==> config.mk <==
export PLATFORM = ihp-sg13g2
export DESIGN_NAME = ksz_bus_master
export DESIGN_NICKNAME = d
export VERILOG_FILES = /design/src/rtl/ksz_bus_pkg.sv /design/src/rtl/ksz_addr_encode.sv /design/src/rtl/ksz_bus_master.sv
export SDC_FILE = /design/constraint.sdc
export NUM_CORES = 1
export LEC_CHECK = 0
export ABC_AREA = 1
export BUFFER_PORTS_ARGS = -buffer_cell sg13g2_buf_4
export CAP_MARGIN = 20
export CORE_MARGIN = 20
export CORE_UTILIZATION = 51
export DETAILED_ROUTE_END_ITERATION = 6
export PLACE_DENSITY = 0.81
export RECOVER_POWER = 25
export SLEW_MARGIN = 30
export SYNTH_ARGS = -nofsm -noshare
export SYNTH_HDL_FRONTEND = slang
export SYNTH_SLANG_ARGS = --single-unit
export TNS_END_PERCENT = 20
==> constraint.sdc <==
create_clock -name clk40m -period 1.7 [get_ports clk40m]
set_input_delay 0.255 -clock clk40m [delete_from_list [all_inputs] [get_ports clk40m]]
set_output_delay 0.255 -clock clk40m [all_outputs]
set_load 0.005 [all_outputs]
==> src/rtl/ksz_bus_pkg.sv <==
// Shared types and constants for the KSZ host-bus master.
package ksz_bus_pkg;

  typedef enum logic [2:0] {
    ST_IDLE    = 3'd0,
    ST_ADDR    = 3'd1,
    ST_AREC    = 3'd2,
    ST_DSETUP  = 3'd3,
    ST_DSTROBE = 3'd4,
    ST_DREC    = 3'd5
  } state_t;

  localparam logic [3:0] BE_B0 = 4'b0001;
  localparam logic [3:0] BE_B1 = 4'b0010;
  localparam logic [3:0] BE_B2 = 4'b0100;
  localparam logic [3:0] BE_B3 = 4'b1000;
  localparam logic [3:0] BE_LO = 4'b0011;
  localparam logic [3:0] BE_HI = 4'b1100;

  localparam int ADDR_OFS_LSB = 0;
  localparam int ADDR_OFS_MSB = 7;
  localparam int ADDR_BE_LSB  = 12;
  localparam int ADDR_BE_MSB  = 15;

  function automatic int max3(input int a, input int b, input int c);
    int m;
    m = (a > b) ? a : b;
    return (m > c) ? m : c;
  endfunction

endpackage

==> src/rtl/ksz_addr_encode.sv <==
// Builds the 16-bit address-phase word from offset/size and flags misaligned words.
module ksz_addr_encode
  import ksz_bus_pkg::*;
(
  input  logic [7:0]  i_offset,
  input  logic        i_word,
  output logic [15:0] o_addr,
  output logic        o_misaligned
);

  logic [3:0] w_be;

  always_comb begin
    w_be = BE_B0;
    if (i_word) begin
      w_be = i_offset[1] ? BE_HI : BE_LO;
    end else begin
      case (i_offset[1:0])
        2'd0:    w_be = BE_B0;
        2'd1:    w_be = BE_B1;
        2'd2:    w_be = BE_B2;
        default: w_be = BE_B3;
      endcase
    end
  end

  always_comb begin
    o_addr = '0;
    o_addr[ADDR_OFS_MSB:ADDR_OFS_LSB] = i_offset;
    o_addr[ADDR_BE_MSB:ADDR_BE_LSB]   = w_be;
  end

  assign o_misaligned = i_word & i_offset[0];

endmodule

==> src/rtl/ksz_bus_master.sv <==
// KSZ register/QMU host-bus master: address phase, strobed data beats, bursts.
module ksz_bus_master
  import ksz_bus_pkg::*;
#(
  parameter int ADDR_CYC   = 2,
  parameter int STROBE_CYC = 2,
  parameter int RECOV_CYC  = 1,
  parameter int LEN_W      = 8
) (
  input  logic             clk40m,
  input  logic             reset,
  input  logic             cmd_valid,
  output logic             cmd_ready,
  input  logic             cmd_wr,
  input  logic [7:0]       cmd_offset,
  input  logic             cmd_word,
  input  logic             cmd_burst,
  input  logic [LEN_W-1:0] cmd_len,
  input  logic [15:0]      wdata,
  input  logic             wr_valid,
  output logic             wr_ready,
  output logic [15:0]      rdata,
  output logic             rd_valid,
  output logic             err,
  output logic             busy,
  output logic             CMD,
  output logic             RDN,
  output logic             WRN,
  output logic [15:0]      sd_out,
  output logic             sd_oe,
  input  logic [15:0]      sd_in,
  output logic [2:0]       state
);

  localparam int CNT_MAX = max3(ADDR_CYC, STROBE_CYC, RECOV_CYC);
  localparam int CNT_W   = (CNT_MAX > 1) ? $clog2(CNT_MAX) : 1;
  localparam logic [CNT_W-1:0] LD_ADDR   = CNT_W'(ADDR_CYC - 1);
  localparam logic [CNT_W-1:0] LD_STROBE = CNT_W'(STROBE_CYC - 1);
  localparam logic [CNT_W-1:0] LD_RECOV  = CNT_W'(RECOV_CYC - 1);

  state_t           r_state, w_state_nxt;
  logic [CNT_W-1:0] r_cnt, w_cnt_nxt;
  logic [LEN_W-1:0] r_beats;
  logic             r_wr, w_wr_nxt;
  logic             r_cmd, r_rdn, r_wrn, r_oe, w_oe_nxt;
  logic             r_rd_valid, r_err;
  logic [15:0]      r_sd_out, r_rdata, w_addr;
  logic             w_accept, w_go, w_misaligned, w_done, w_wr_fire, w_rd_last;

  ksz_addr_encode u_addr (
    .i_offset     (cmd_offset),
    .i_word       (cmd_word),
    .o_addr       (w_addr),
    .o_misaligned (w_misaligned)
  );

  assign cmd_ready = (r_state == ST_IDLE);
  assign w_accept  = cmd_valid & cmd_ready;
  assign w_go      = w_accept & ~w_misaligned;
  assign w_wr_nxt  = w_accept ? cmd_wr : r_wr;
  assign w_done    = (r_cnt == '0);
  assign w_wr_fire = (r_state == ST_DSETUP) & r_wr & wr_valid;
  assign w_rd_last = (r_state == ST_DSTROBE) & w_done & ~r_wr;

  // Reads have nothing to set up, so they go straight to the strobe.
  always_comb begin
    w_state_nxt = r_state;
    case (r_state)
      ST_IDLE:    if (w_go) w_state_nxt = !cmd_burst ? ST_ADDR :
                                          (cmd_wr ? ST_DSETUP : ST_DSTROBE);
      ST_ADDR:    if (w_done) w_state_nxt = ST_AREC;
      ST_AREC:    if (w_done) w_state_nxt = r_wr ? ST_DSETUP : ST_DSTROBE;
      ST_DSETUP:  if (!r_wr || wr_valid) w_state_nxt = ST_DSTROBE;
      ST_DSTROBE: if (w_done) w_state_nxt = ST_DREC;
      ST_DREC:    if (w_done) w_state_nxt = (r_beats == '0) ? ST_IDLE :
                                            (r_wr ? ST_DSETUP : ST_DSTROBE);
      default:    w_state_nxt = ST_IDLE;
    endcase
  end

  always_comb begin
    w_cnt_nxt = w_done ? r_cnt : r_cnt - 1'b1;
    if (w_state_nxt != r_state) begin
      case (w_state_nxt)
        ST_ADDR:          w_cnt_nxt = LD_ADDR;
        ST_AREC, ST_DREC: w_cnt_nxt = LD_RECOV;
        ST_DSTROBE:       w_cnt_nxt = LD_STROBE;
        default:          w_cnt_nxt = '0;
      endcase
    end
  end

  // Bus stays driven across write beats; reads release it before RDN can fall.
  always_comb begin
    w_oe_nxt = 1'b0;
    case (w_state_nxt)
      ST_ADDR:                     w_oe_nxt = 1'b1;
      ST_AREC, ST_DSTROBE, ST_DREC: w_oe_nxt = w_wr_nxt;
      ST_DSETUP:                   w_oe_nxt = r_oe;
      default:                     w_oe_nxt = 1'b0;
    endcase
  end

  always_ff @(posedge clk40m) begin
    if (reset) begin
      r_state    <= ST_IDLE;
      r_cnt      <= '0;
      r_beats    <= '0;
      r_wr       <= 1'b0;
      r_cmd      <= 1'b1;
      r_rdn      <= 1'b1;
      r_wrn      <= 1'b1;
      r_oe       <= 1'b0;
      r_sd_out   <= '0;
      r_rdata    <= '0;
      r_rd_valid <= 1'b0;
      r_err      <= 1'b0;
    end else begin
      r_state    <= w_state_nxt;
      r_cnt      <= w_cnt_nxt;
      r_wr       <= w_wr_nxt;
      r_cmd      <= (w_state_nxt inside {ST_IDLE, ST_ADDR, ST_AREC});
      r_rdn      <= ~((w_state_nxt == ST_DSTROBE) & ~w_wr_nxt);
      r_wrn      <= ~((w_state_nxt == ST_ADDR) | ((w_state_nxt == ST_DSTROBE) & w_wr_nxt));
      r_oe       <= w_oe_nxt;
      r_rd_valid <= w_rd_last;
      r_err      <= w_accept & w_misaligned;
      if (w_go) begin
        r_beats <= cmd_burst ? cmd_len : '0;
        if (!cmd_burst) r_sd_out <= w_addr;
      end else if ((r_state == ST_DREC) && w_done && (r_beats != '0)) begin
        r_beats <= r_beats - 1'b1;
      end
      if (w_wr_fire) r_sd_out <= wdata;
      if (w_rd_last) r_rdata <= sd_in;
    end
  end

  assign wr_ready = w_wr_fire;
  assign rdata    = r_rdata;
  assign rd_valid = r_rd_valid;
  assign err      = r_err;
  assign busy     = (r_state != ST_IDLE);
  assign CMD      = r_cmd;
  assign RDN      = r_rdn;
  assign WRN      = r_wrn;
  assign sd_out   = r_sd_out;
  assign sd_oe    = r_oe;
  assign state    = r_state;

endmodule

# Word-level counts from Yosys, hierarchy flattened
# Index checks and enable logic that the tools add are counted.
# Widths: inputs -> output; s select.
classes:
  addsub: 2
  eq_ne: 14
  n_mux: 25
  bitwise: 17
  reduce_logical: 16
ops:
  columns: ["cell", "count"]
  rows:
  - ["$mux 16", 3]
  - ["$mux 3", 10]
  - ["$mux 8", 3]
  - ["$pmux 3 s6", 1]
  - ["$eq 3x2->1 const B", 4]
  - ["$eq 3x3->1 const B", 4]
  - ["$pmux 4 s3", 1]
  - ["$and 1x1->1", 10]
  - ["$logic_not 8->1", 1]
  - ["$mux 4", 2]
  - ["$reduce_bool 8->1", 1]
  - ["$sub 8x1->8 const B", 1]
  - ["$eq 3x1->1 const B", 2]
  - ["$logic_not 3->1", 2]
  - ["$not 1->1", 6]
  - ["$reduce_bool 3->1", 2]
  - ["$mux 1", 4]
  - ["$reduce_bool 2->1", 2]
  - ["$ne 3x3->1", 1]
  - ["$pmux 1 s3", 1]
  - ["$reduce_or 3->1", 1]
  - ["$eq 2x1->1 const B", 1]
  - ["$eq 2x2->1 const B", 1]
  - ["$logic_and 1x1->1", 2]
  - ["other kinds (8)", 8]
totals:
  register_bits: 51
  inputBits: 55
  out_inout_bits: 44
  wordCells: 86

# Depth between registers and ports, before layout
# Gate-level depths: netlist of the first run.
logic_depth:
  ltp_word: 9
  depth_mapped: 13
  mapped_depth_nobuf: 13

# Cells and area by module
# A second synthesis of the first run with hierarchy kept.
hier_totals:
  cells_unflattened: 337
  area_unflattened_um2: 4940.3
modules_own_cells:
  columns: ["module", "instances", "cells_each", "area_each_um2", "seq_area_each_um2"]
  rows:
  - ["ksz_bus_master", 1, 315, 4766.2, 2498.4]
  - ["ksz_addr_encode", 1, 22, 174.2, 0.0]

# Worst setup path before layout of the first run
# Ideal clock, no wire load.
synth_timing:
  kind: "flip-flop to flip-flop"
  startpoint: "register r_beats[0]"
  endpoint: "register r_cnt"
  setup_time_ps: 120
  arrival_time_ps: 1091
  required_ps: 1580
  slack_ps: 489
  path_stages_with_launch: 12
  n_path_buf: 0
  synth_period_minus_slack_ps: 1211
  path_cell_list: "dfrbpq_1 > nor2_2 > nand4_1 > nor3_2 > nand3_1 > a21oi_2 > inv_2 > nor2_2 > nand2_2 > nand2_2 > nand2_2 > nor2_1"
synth_between:
  elab_chain_cells: 8
  elab_cells_between_ends: 10
synth_rtl:
  columns: ["element", "line", "text"]
  rows:
  - ["start: declaration", "ksz_bus_master.sv:43", "logic [LEN_W-1:0] r_beats;"]
  - ["start signal: assignment", "ksz_bus_master.sv:129", "r_beats <= cmd_burst ? cmd_len : '0;"]
  - ["start signal: assignment", "ksz_bus_master.sv:132", "r_beats <= r_beats - 1'b1;"]
  - ["$logic_not 8->1 (*)", "ksz_bus_master.sv:75", "ST_DREC: if (w_done) w_state_nxt = (r_beats == '0) ? ST_IDLE :"]
  - ["$mux 3 (*) (2 in a row)", "ksz_bus_master.sv:75", null]
  - ["$pmux 3 s6 (*)", "ksz_bus_master.sv:68", "case (r_state)"]
  - ["$eq 3x1->1 / $eq 3x3->1 (equally long branches)", "ksz_bus_master.sv:84", "case (w_state_nxt)"]
  - ["$reduce_or 2->1 (no source line)", null, null]
  - ["$mux 1", "ksz_bus_master.sv:84", null]
  - ["$mux 1 (*)", "ksz_bus_master.sv:83", "if (w_state_nxt != r_state) begin"]
  - ["end signal: assignment", "ksz_bus_master.sv:120", "r_cnt <= w_cnt_nxt;"]
  - ["end: declaration", "ksz_bus_master.sv:42", "logic [CNT_W-1:0] r_cnt, w_cnt_nxt;"]
# Every way passes the cells marked *; elsewhere a longest branch is shown, timed or not.
# A chain may end at the register's enable or synchronous reset.

# Worst setup path after layout of the first run
layout_timing:
  startpoint: "register r_state[1] (netlist: state[1])"
  endpoint: "register r_sd_out[2] (netlist: sd_out[2])"
layout_between:
  elab_chain_cells: 5
  elab_cells_between_ends: 10
layout_rtl:
  columns: ["element", "line", "text"]
  rows:
  - ["start: declaration", "ksz_bus_master.sv:41", "state_t r_state, w_state_nxt;"]
  - ["start signal: assignment", "ksz_bus_master.sv:119", "r_state <= w_state_nxt;"]
  - ["$eq 3x2->1 / $logic_not 3->1 (equally long branches)", "ksz_bus_master.sv:62, ksz_bus_master.sv:57", null]
  - ["$and 1x1->1 (on tied branches)", "ksz_bus_master.sv:62, ksz_bus_master.sv:58", null]
  - ["$and 1x1->1 (on tied branches)", "ksz_bus_master.sv:62, ksz_bus_master.sv:59", null]
  - ["$ne 2x1->1 (no source line) / $reduce_bool 2->1 (equally long branches)", null, null]
  - ["$reduce_and 2->1 (no source line)", null, null]
  - ["end signal: assignment", "ksz_bus_master.sv:130", "if (!cmd_burst) r_sd_out <= w_addr;"]
  - ["end signal: assignment", "ksz_bus_master.sv:134", "if (w_wr_fire) r_sd_out <= wdata;"]
  - ["end: declaration", "ksz_bus_master.sv:47", "logic [15:0] r_sd_out, r_rdata, w_addr;"]
# Several ways; a longest one is shown, not always the timed one.

==> results of run 1 <==
routing by layer:
layer   vias up  global-route usage (%)  routed length [um]
Metal2     1036                    18.7                5270
Metal4        0                   0.489                 323
Metal3       51                    12.9                4870
Metal1     1362                       -                   -
Metal5        -                       0                   0
area by class of cell:
type,instances,area (sq um)
flip-flops and latches,51,2500
fillers,364,2010
multi-input cells,202,1880
repair buffers,117,1550
tie cells,51,370
inverters,43,240
clock buffers,9,131
clock inverters,5,27.2
cells by family (layout without fill, tap and decap cells):
family / Yosys count / count (layout)
flip-flops: 51 / 51
AO/OA/AOI/OAI: 106 / 106
XOR/XNOR: 5 / 5
other: 1 / 51
buffers and inverters: 56 / 174
AND/OR/NAND/NOR: 91 / 91
power by group:
part | total (W) | internal [W] | switching (W)
clock | 0.000468 | 0.000204 | 0.000263
sequential | 0.00208 | 0.00197 | 0.000112
combinational | 0.00113 | 0.000536 | 0.000595
total | 0.00368 | 0.00271 | 0.000970
stage by stage:
stage / setup slack [ns] / std cells / hold WS (ns) / cell area (sq um)
2_1_floorplan: 0.489 / 360 / 0.273 / 5090
3_3_place_gp: 0.257 / 464 / 0.278 / 6550
3_5_place_dp: 0.222 / 464 / 0.281 / 6550
4_1_cts: 0.208 / 478 / 0.168 / 6710
5_1_grt: 0.0354 / 478 / 0.159 / 6700
6_report: 0.216 / 478 / 0.180 / 6700
worst min-delay path by stage:
stage,start,endpoint,slack [ns],cells past startpoint
6_report,reset,sd_out[15],0.18,2
3_3_place_gp,rdata[2],rdata[2],0.28,2
5_1_grt,reset,sd_out[15],0.16,2
3_5_place_dp,rdata[2],rdata[2],0.28,2
4_1_cts,reset,sd_out[14],0.17,2
2_1_floorplan,rdata[15],rdata[15],0.27,2
state kept, by name (all words and copies together), names as in the netlist:
signal	flops
rd_valid	1
CMD	1
r_beats	8
err	1
rdata	16
RDN	1
WRN	1
sd_oe	1
r_wr	1
state	3
r_cnt	1
sd_out	16
synthesized netlist by cell type, drive strengths merged:
cell | n | area (sq um)
dfrbpq | 51 | 2500
nor3 | 7 | 85.3
nand4 | 3 | 32.7
a22oi | 13 | 141
a21oi | 51 | 479
o21ai | 41 | 372
nand2b | 2 | 18.1
nor2 | 24 | 185
buf | 13 | 99.8
and4 | 1 | 14.5
inv | 43 | 240
nand3b | 1 | 12.7
nand3 | 11 | 99.8
nand2 | 31 | 250
tiehi | 1 | 7.26
nor2b | 11 | 103
a21o | 1 | 12.7
xnor2 | 5 | 72.6
worst max-delay path, delay by kind of cell (launching register included):
| kind | cells | cell delay [ns] |
|---|---|---|
| AO/OA/AOI/OAI | 3 | 0.35 |
| buffers and inverters | 2 | 0.35 |
| flip-flops | 1 | 0.25 |
| AND/OR/NAND/NOR | 3 | 0.41 |
==> flow_metrics.env, run 1 <==
export IMPL_synth_area_sq_um=4720
export IMPL_synthDistinctLibCells=25
export IMPL_cts_tree="done"
export IMPL_drv_fanout=0
export IMPL_final_util_pct=76.9
export IMPL_antenna_found_initial=0
export IMPL_tapcell_inserted=0
export IMPL_crit_path_max_incr_delay_ns=0.25
export IMPL_ys_seq_area_share_pct=52.9
export IMPL_r2r_cells=8
export IMPL_vias=2449
export IMPL_power_density_nw_per_um2=549
export IMPL_rrSetupSlack_ns=0.22
export IMPL_cts_resized=0
export IMPL_muxShareOfSynthArea_pct=0
export IMPL_worstHoldPathType="in2reg"
export IMPL_yosys_warnings=1
export IMPL_synth_seq_cells=51
export IMPL_dr_pass1_iters=4
export IMPL_nets=530
export IMPL_grt_start_max_net_pins=9
export IMPL_maxSlewViolCount=0
export IMPL_synth_xor_area_share_pct=1.54
export IMPL_cts_hold_buf=0
export IMPL_finalCritPeriodShare_pct=87.3
export IMPL_drt_total_wl_um=10500
export IMPL_boundaryPins=99
export IMPL_grt_overflow_total=0
export IMPL_final_cell_mix="84 x buf_4, 51 x dfrbpq_1, 51 x tiehi, 48 x a21oi_1, 45 x inv_1"
export IMPL_finalPower_w=0.00368
export IMPL_fp_coreArea_sq_um=8710
export IMPL_p_leak_nw=175
export IMPL_critPathMaxFanout=8
export IMPL_clock_path_buffers=2
export IMPL_crit_type="reg2reg"
export IMPL_ant_nets=0
export IMPL_avgRoutedWirePerCell_um=21.9
export IMPL_critPathRequiredTime_ns=1.80
export IMPL_finalHoldViolations=0
export IMPL_first_global_vias=2532
export IMPL_portBuffers=98
export IMPL_cp_startpoint="state[1]"
export IMPL_place_gp_congestion=0.556
export IMPL_cts_sinks=51
export IMPL_area_delta_synth_final_pct=41.8
export IMPL_outcome="complete, no violations"
export IMPL_layout_commonest_cell="buf_4"
export IMPL_drc=0
export IMPL_clock_skew_ns=0.00625
export IMPL_drt_initial_drc_count=113
export IMPL_root_buffer="buf_4"
export IMPL_dp_hpwl_um=8780
export IMPL_final_setup_viol_count=0
export IMPL_htree_levels=3
export IMPL_final_setup_tns_ns=0
export IMPL_avgSynthCellArea_sq_um=15.2
export IMPL_crit_chain="nor3_2 > nand2_2 > nor2b_2 > a21oi_2 > inv_1 > buf_1 > o21ai_1 > a21oi_1"
export IMPL_num_antenna_cells=0
export IMPL_fp_dieArea_sq_um=18600
export IMPL_num_rows=24
export IMPL_cp_slowest_cell="dfrbpq_1"
export IMPL_synth_simple_area_share_pct=17.0
export IMPL_ir_worst_vdd_mv=5.44
export IMPL_max_freq_mhz=674
export IMPL_postCtsSetupBuffers=0
export IMPL_synth_compound_area_share_pct=21.3
export IMPL_r2r_end="sd_out[2]"
export IMPL_cts_clk_slew_worst_paths_ns=0.05
export IMPL_start_util_pct=54.3
export IMPL_cts_buffers=9
export IMPL_clock_latency_ns=0.23
export IMPL_crit_end="sd_out[2]"
export IMPL_grt_usage_pct=7.85
export IMPL_worst_setup_path_end_kind="flip-flop"
export IMPL_drive_gt1_share_pct=22.0
export IMPL_worstSetupStartpointType="flip-flop"
export IMPL_synth_comb_area_leader="compound AO/OA/AOI/OAI gates"
export IMPL_post_route_min_period_ns=1.48
export IMPL_arrival_ns=1.58
export IMPL_rsz0062_at_grt="false"
export IMPL_viasPerCell=5.12
export IMPL_grt_pass1_wl_um=15900
export IMPL_relSlewSlack_pct=90.4
export IMPL_tightest_slew_ns=0.240
export IMPL_reg2reg_from="state[1]"
export IMPL_syn_inst=310
export IMPL_die_y_um=136
export IMPL_die_width_um=136
export IMPL_max_cap_violations=0
No activity file was read; power rests on OpenSTA's default activity.
==> run 2: changes to the inputs <==
- CORE_MARGIN: 20 -> default
- PLACE_DENSITY: 0.81 -> default
- PLACE_DENSITY_LB_ADDON: default -> 0.05
==> flow_metrics.env, run 2 (same netlist as run 1, synthesis figures left out) <==
export IMPL_cts_hold_buf=0
export IMPL_worst_setup_path_end_kind="flip-flop"
export IMPL_vias=2453
export IMPL_finalCritPeriodShare_pct=90.0
export IMPL_nets=532
export IMPL_postCtsSetupBuffers=0
export IMPL_portBuffers=98
export IMPL_area_delta_synth_final_pct=42.2
export IMPL_ir_worst_vdd_mv=13.9
export IMPL_tapcell_inserted=0
export IMPL_grt_pass1_wl_um=16100
export IMPL_layout_commonest_cell="buf_4"
export IMPL_fp_coreArea_sq_um=9030
export IMPL_first_global_vias=2524
export IMPL_drc=0
export IMPL_relSlewSlack_pct=90.0
export IMPL_post_route_min_period_ns=1.53
export IMPL_critPathMaxFanout=8
export IMPL_critPathRequiredTime_ns=1.79
export IMPL_arrival_ns=1.62
export IMPL_p_leak_nw=184
export IMPL_drive_gt1_share_pct=22.1
export IMPL_antenna_found_initial=0
export IMPL_drt_total_wl_um=10400
export IMPL_cts_resized=0
export IMPL_htree_levels=3
export IMPL_worstHoldPathType="in2reg"
export IMPL_outcome="complete, no violations"
export IMPL_num_antenna_cells=0
export IMPL_boundaryPins=99
export IMPL_start_util_pct=52.3
export IMPL_max_cap_violations=0
export IMPL_max_freq_mhz=654
export IMPL_grt_start_max_net_pins=9
export IMPL_die_width_um=131
export IMPL_dp_hpwl_um=8680
export IMPL_final_setup_tns_ns=0
export IMPL_root_buffer="buf_4"
export IMPL_power_density_nw_per_um2=548
export IMPL_final_cell_mix="85 x buf_4, 51 x dfrbpq_1, 51 x tiehi, 48 x a21oi_1, 45 x inv_1"
export IMPL_viasPerCell=5.11
export IMPL_rsz0062_at_grt="false"
export IMPL_ant_nets=0
export IMPL_avgRoutedWirePerCell_um=21.6
export IMPL_drt_initial_drc_count=184
export IMPL_cts_buffers=9
export IMPL_finalHoldViolations=0
export IMPL_final_setup_viol_count=0
export IMPL_grt_overflow_total=0
export IMPL_grt_usage_pct=8.29
export IMPL_place_ws_ns=0.290
export IMPL_clock_path_buffers=2
export IMPL_fp_dieArea_sq_um=17200
export IMPL_tightest_slew_ns=0.252
export IMPL_dr_pass1_iters=4
export IMPL_maxSlewViolCount=0
export IMPL_crit_type="reg2reg"
export IMPL_drv_fanout=0
export IMPL_cts_sinks=51
export IMPL_cts_tree="done"
export IMPL_clock_skew_ns=0.00438
export IMPL_multi_input_area_sq_um=1870
export IMPL_cts_clk_slew_worst_paths_ns=0.05
export IMPL_fill_cells=436
export IMPL_worstSetupStartpointType="flip-flop"
export IMPL_die_y_um=131
export IMPL_regArea_sq_um=2500
export IMPL_place_gp_congestion=0.547
export IMPL_clock_latency_ns=0.23
export IMPL_num_rows=25
export IMPL_worst_slack_ns=0.170
==> run 2: changes by cell type in the layout (fill, tap and decap cells not counted), sizes merged <==
cell,previous run,this run
buf,104,106
==> run 2: critical path, cell delays in order (launching register included) <==
cell and delay (ns):
dfrbpq_1 0.26, nor3_1 0.25, nand2_2 0.13, nor2b_2 0.16, a21oi_2 0.17, inv_1 0.08, buf_1 0.16, nand2_1 0.09
a21oi_1 0.10
==> run 2: final timing paths <==
path | slack [ns] | start | to | depth (start not counted)
hold reg to reg | 0.29 | rdata[4] | rdata[4] | 2
hold / removal | 0.18 | reset | r_beats[7] | 2
setup reg to reg | 0.17 | state[0] | sd_out[14] | 8
setup / recovery | 0.17 | state[0] | sd_out[14] | 8
==> run 2: layout make-up <==
type / instances / area share [%]
sequential: 51 / 37.2
inverter: 43 / 3.57
clock inverter: 5 / 0.405
multi-input combinational: 202 / 27.9
tie: 51 / 5.51
timing repair buffer: 119 / 23.5
clock buffer: 9 / 1.94
==> run 2: power by group <==
part           internal (W)  switching (W)
registers           0.00197       0.000113
clock network      0.000204       0.000266
logic              0.000537       0.000589
total               0.00271       0.000969
==> run 2: stage by stage <==
stage	utilization, %	power [W]	hold slack (ns)	area [sq um]	std cells
after detailed placement	72.7	0.00326	0.281	6560	466
final	74.4	0.00368	0.182	6720	480
after global routing	74.4	0.00388	0.165	6720	480
after floorplan	-	0.00275	0.273	5090	360
after global placement	72.7	0.00323	0.277	6560	466
after CTS	74.5	0.00373	0.178	6720	480
==> run 2: per-layer routing <==
metal / vias to the layer above / GRT usage [%] / routed length (um)
Metal1: 1365 / - / -
Metal2: 1060 / 22.1 / 5850
Metal3: 28 / 12.3 / 4420
Metal4: 0 / 0 / 96
Metal5: - / 0 / 0
==> run 3: changes to the inputs <==
- CORE_ASPECT_RATIO: default -> 1.5
- clock period: 1.7 -> 1.52 ns (I/O delays scaled with it)
==> flow_metrics.env, run 3 (same netlist as run 1, synthesis figures left out) <==
export IMPL_outcome="complete, no violations"
export IMPL_grt_usage_pct=8.36
export IMPL_worstHoldPathType="in2reg"
export IMPL_crit_path_max_incr_delay_ns=0.25
export IMPL_rsz0062_at_grt="true"
export IMPL_whs_ns=0.143
export IMPL_fp_coreArea_sq_um=8870
export IMPL_path_buf_inv=1
export IMPL_antenna_found_initial=0
export IMPL_grt_overflow_total=0
export IMPL_reg2reg_from="state[1]"
export IMPL_tightest_slew_ns=0.231
export IMPL_dp_hpwl_um=8360
export IMPL_nets=536
export IMPL_die_y_um=153
export IMPL_dr_wl_metal3_um=4060
export IMPL_rrSetupSlack_ns=0.13
export IMPL_die_width_um=114
export IMPL_drt_total_wl_um=10100
export IMPL_cp_depth=12
export IMPL_cts_clk_slew_worst_paths_ns=0.05
export IMPL_power_density_nw_per_um2=612
export IMPL_multi_input_area_sq_um=1880
export IMPL_finalCritPeriodShare_pct=91.1
export IMPL_drv_fanout=0
export IMPL_vias=2502
export IMPL_cts_buffers=9
export IMPL_max_freq_mhz=722
export IMPL_cp_slowest_cell="dfrbpq_1"
export IMPL_critPathMaxFanout=8
export IMPL_dr_pass1_iters=4
export IMPL_htree_levels=3
export IMPL_grt_pass1_wl_um=16000
export IMPL_crit_type="reg2reg"
export IMPL_final_cell_mix="86 x buf_4, 51 x tiehi, 50 x dfrbpq_1, 48 x a21oi_1, 43 x inv_1"
export IMPL_max_cap_violations=0
export IMPL_place_gp_congestion=0.542
export IMPL_finalHoldViolations=0
export IMPL_cts_tree="done"
export IMPL_ir_worst_vdd_mv=9.70
export IMPL_avgRoutedWirePerCell_um=21.0
export IMPL_worst_setup_path_end_kind="flip-flop"
export IMPL_first_global_vias=2496
export IMPL_critPathRequiredTime_ns=1.64
export IMPL_cp_startpoint="state[1]"
export IMPL_clock_path_buffers=2
export IMPL_start_util_pct=53.3
export IMPL_ant_nets=0
export IMPL_clock_skew_ns=0.00442
export IMPL_maxSlewViolCount=0
export IMPL_area_delta_synth_final_pct=43.4
export IMPL_grt_start_max_net_pins=9
export IMPL_r2r_cells=12
export IMPL_finalPower_w=0.00415
export IMPL_drc=0
export IMPL_drive_gt1_share_pct=23.8
export IMPL_post_route_min_period_ns=1.39
export IMPL_root_buffer="buf_4"
export IMPL_clock_latency_ns=0.23
export IMPL_r2r_end="sd_oe"
export IMPL_boundaryPins=99
export IMPL_tapcell_inserted=0
export IMPL_portBuffers=98
export IMPL_num_antenna_cells=0
export IMPL_fill_cells=406
export IMPL_num_rows=30
export IMPL_metal2Wirelength_um=5920
export IMPL_viasPerCell=5.17
export IMPL_p_leak_nw=175
export IMPL_cp_top_family="simple AND/OR/NAND/NOR gates"
export IMPL_cts_sinks=51
export IMPL_layout_commonest_cell="buf_4"
export IMPL_arrival_ns=1.51
export IMPL_wl_metal4_um=165
export IMPL_relSlewSlack_pct=90.8
export IMPL_final_setup_viol_count=0
export IMPL_regArea_sq_um=2500
export IMPL_fp_dieArea_sq_um=17400
export IMPL_crit_end="sd_oe"
export IMPL_worstSetupStartpointType="flip-flop"
export IMPL_crit_chain="nor3_2 > nand2_2 > nor2b_2 > nand2_1 > o21ai_1 > a21oi_2 > inv_2 > nor2_2 > nand2_2 > nand2_1 > nor2_1 > nor2b_1"
export IMPL_drt_initial_drc_count=140
## run 3: changes by cell type in the layout (fill, tap and decap cells not counted)
cell and change:
buf_2 +3, inv_1 -2, inv_2 +2, buf_4 +1
dfrbpq_1 -1, dfrbpq_2 +1, nor2_1 -1, nor2_2 +1
nor3_1 -1, nor3_2 +1
## run 3: metal layers
layer	GRT usage [%]	part of all wire, %	vias to the layer above
Metal1	-	-	1369
Metal2	22.9	58	1095
Metal3	11.6	40	38
Metal4	0	1.6	0
Metal5	0	0	-
## run 3: stage by stage
stage	setup WS, ns	TNS, ns	utilization, %	area (sq um)	std cells
after global routing	-0.0240	-0.0579	76.4	6770	484
after detailed placement	0.115	0	74.2	6580	468
after CTS	0.0418	0	76.0	6740	482
after global placement	0.177	0	74.2	6580	468
final	0.135	0	76.4	6770	484
after floorplan	0.309	0	-	5090	360
## run 3: worst min-delay path by stage
stage	startpoint	endpoint	slack, ns	cells after the start
6_report	reset	sd_out[14]	0.14	2
5_1_grt	reset	sd_out[14]	0.12	2
4_1_cts	reset	sd_out[14]	0.14	2
3_5_place_dp	rdata[1]	rdata[1]	0.28	2
3_3_place_gp	rdata[6]	rdata[6]	0.28	2
2_1_floorplan	rdata[15]	rdata[15]	0.27	2
## run 3: timing repair
action / 4_1_cts / 5_1_grt
setup buffers: 0 / 2
hold buffers: 0 / 0
pin swaps: 0 / 3
gates resized for setup: 2 / 6
setup endpoints to repair: 1 / 16
## run 3: area by class of cell
cell class                      instances  area share, %
Sequential cell                        51           36.9
Multi-Input combinational cell        202           27.8
Timing Repair Buffer                  123           23.9
Tie cell                               51           5.46
Inverter                               43           3.59
Clock buffer                            9           1.93
Clock inverter                          5          0.402
## run 3: power breakdown
part | switching [W] | internal [W]
sequential | 0.000125 | 0.00220
clock | 0.000290 | 0.000228
combinational | 0.000673 | 0.000629
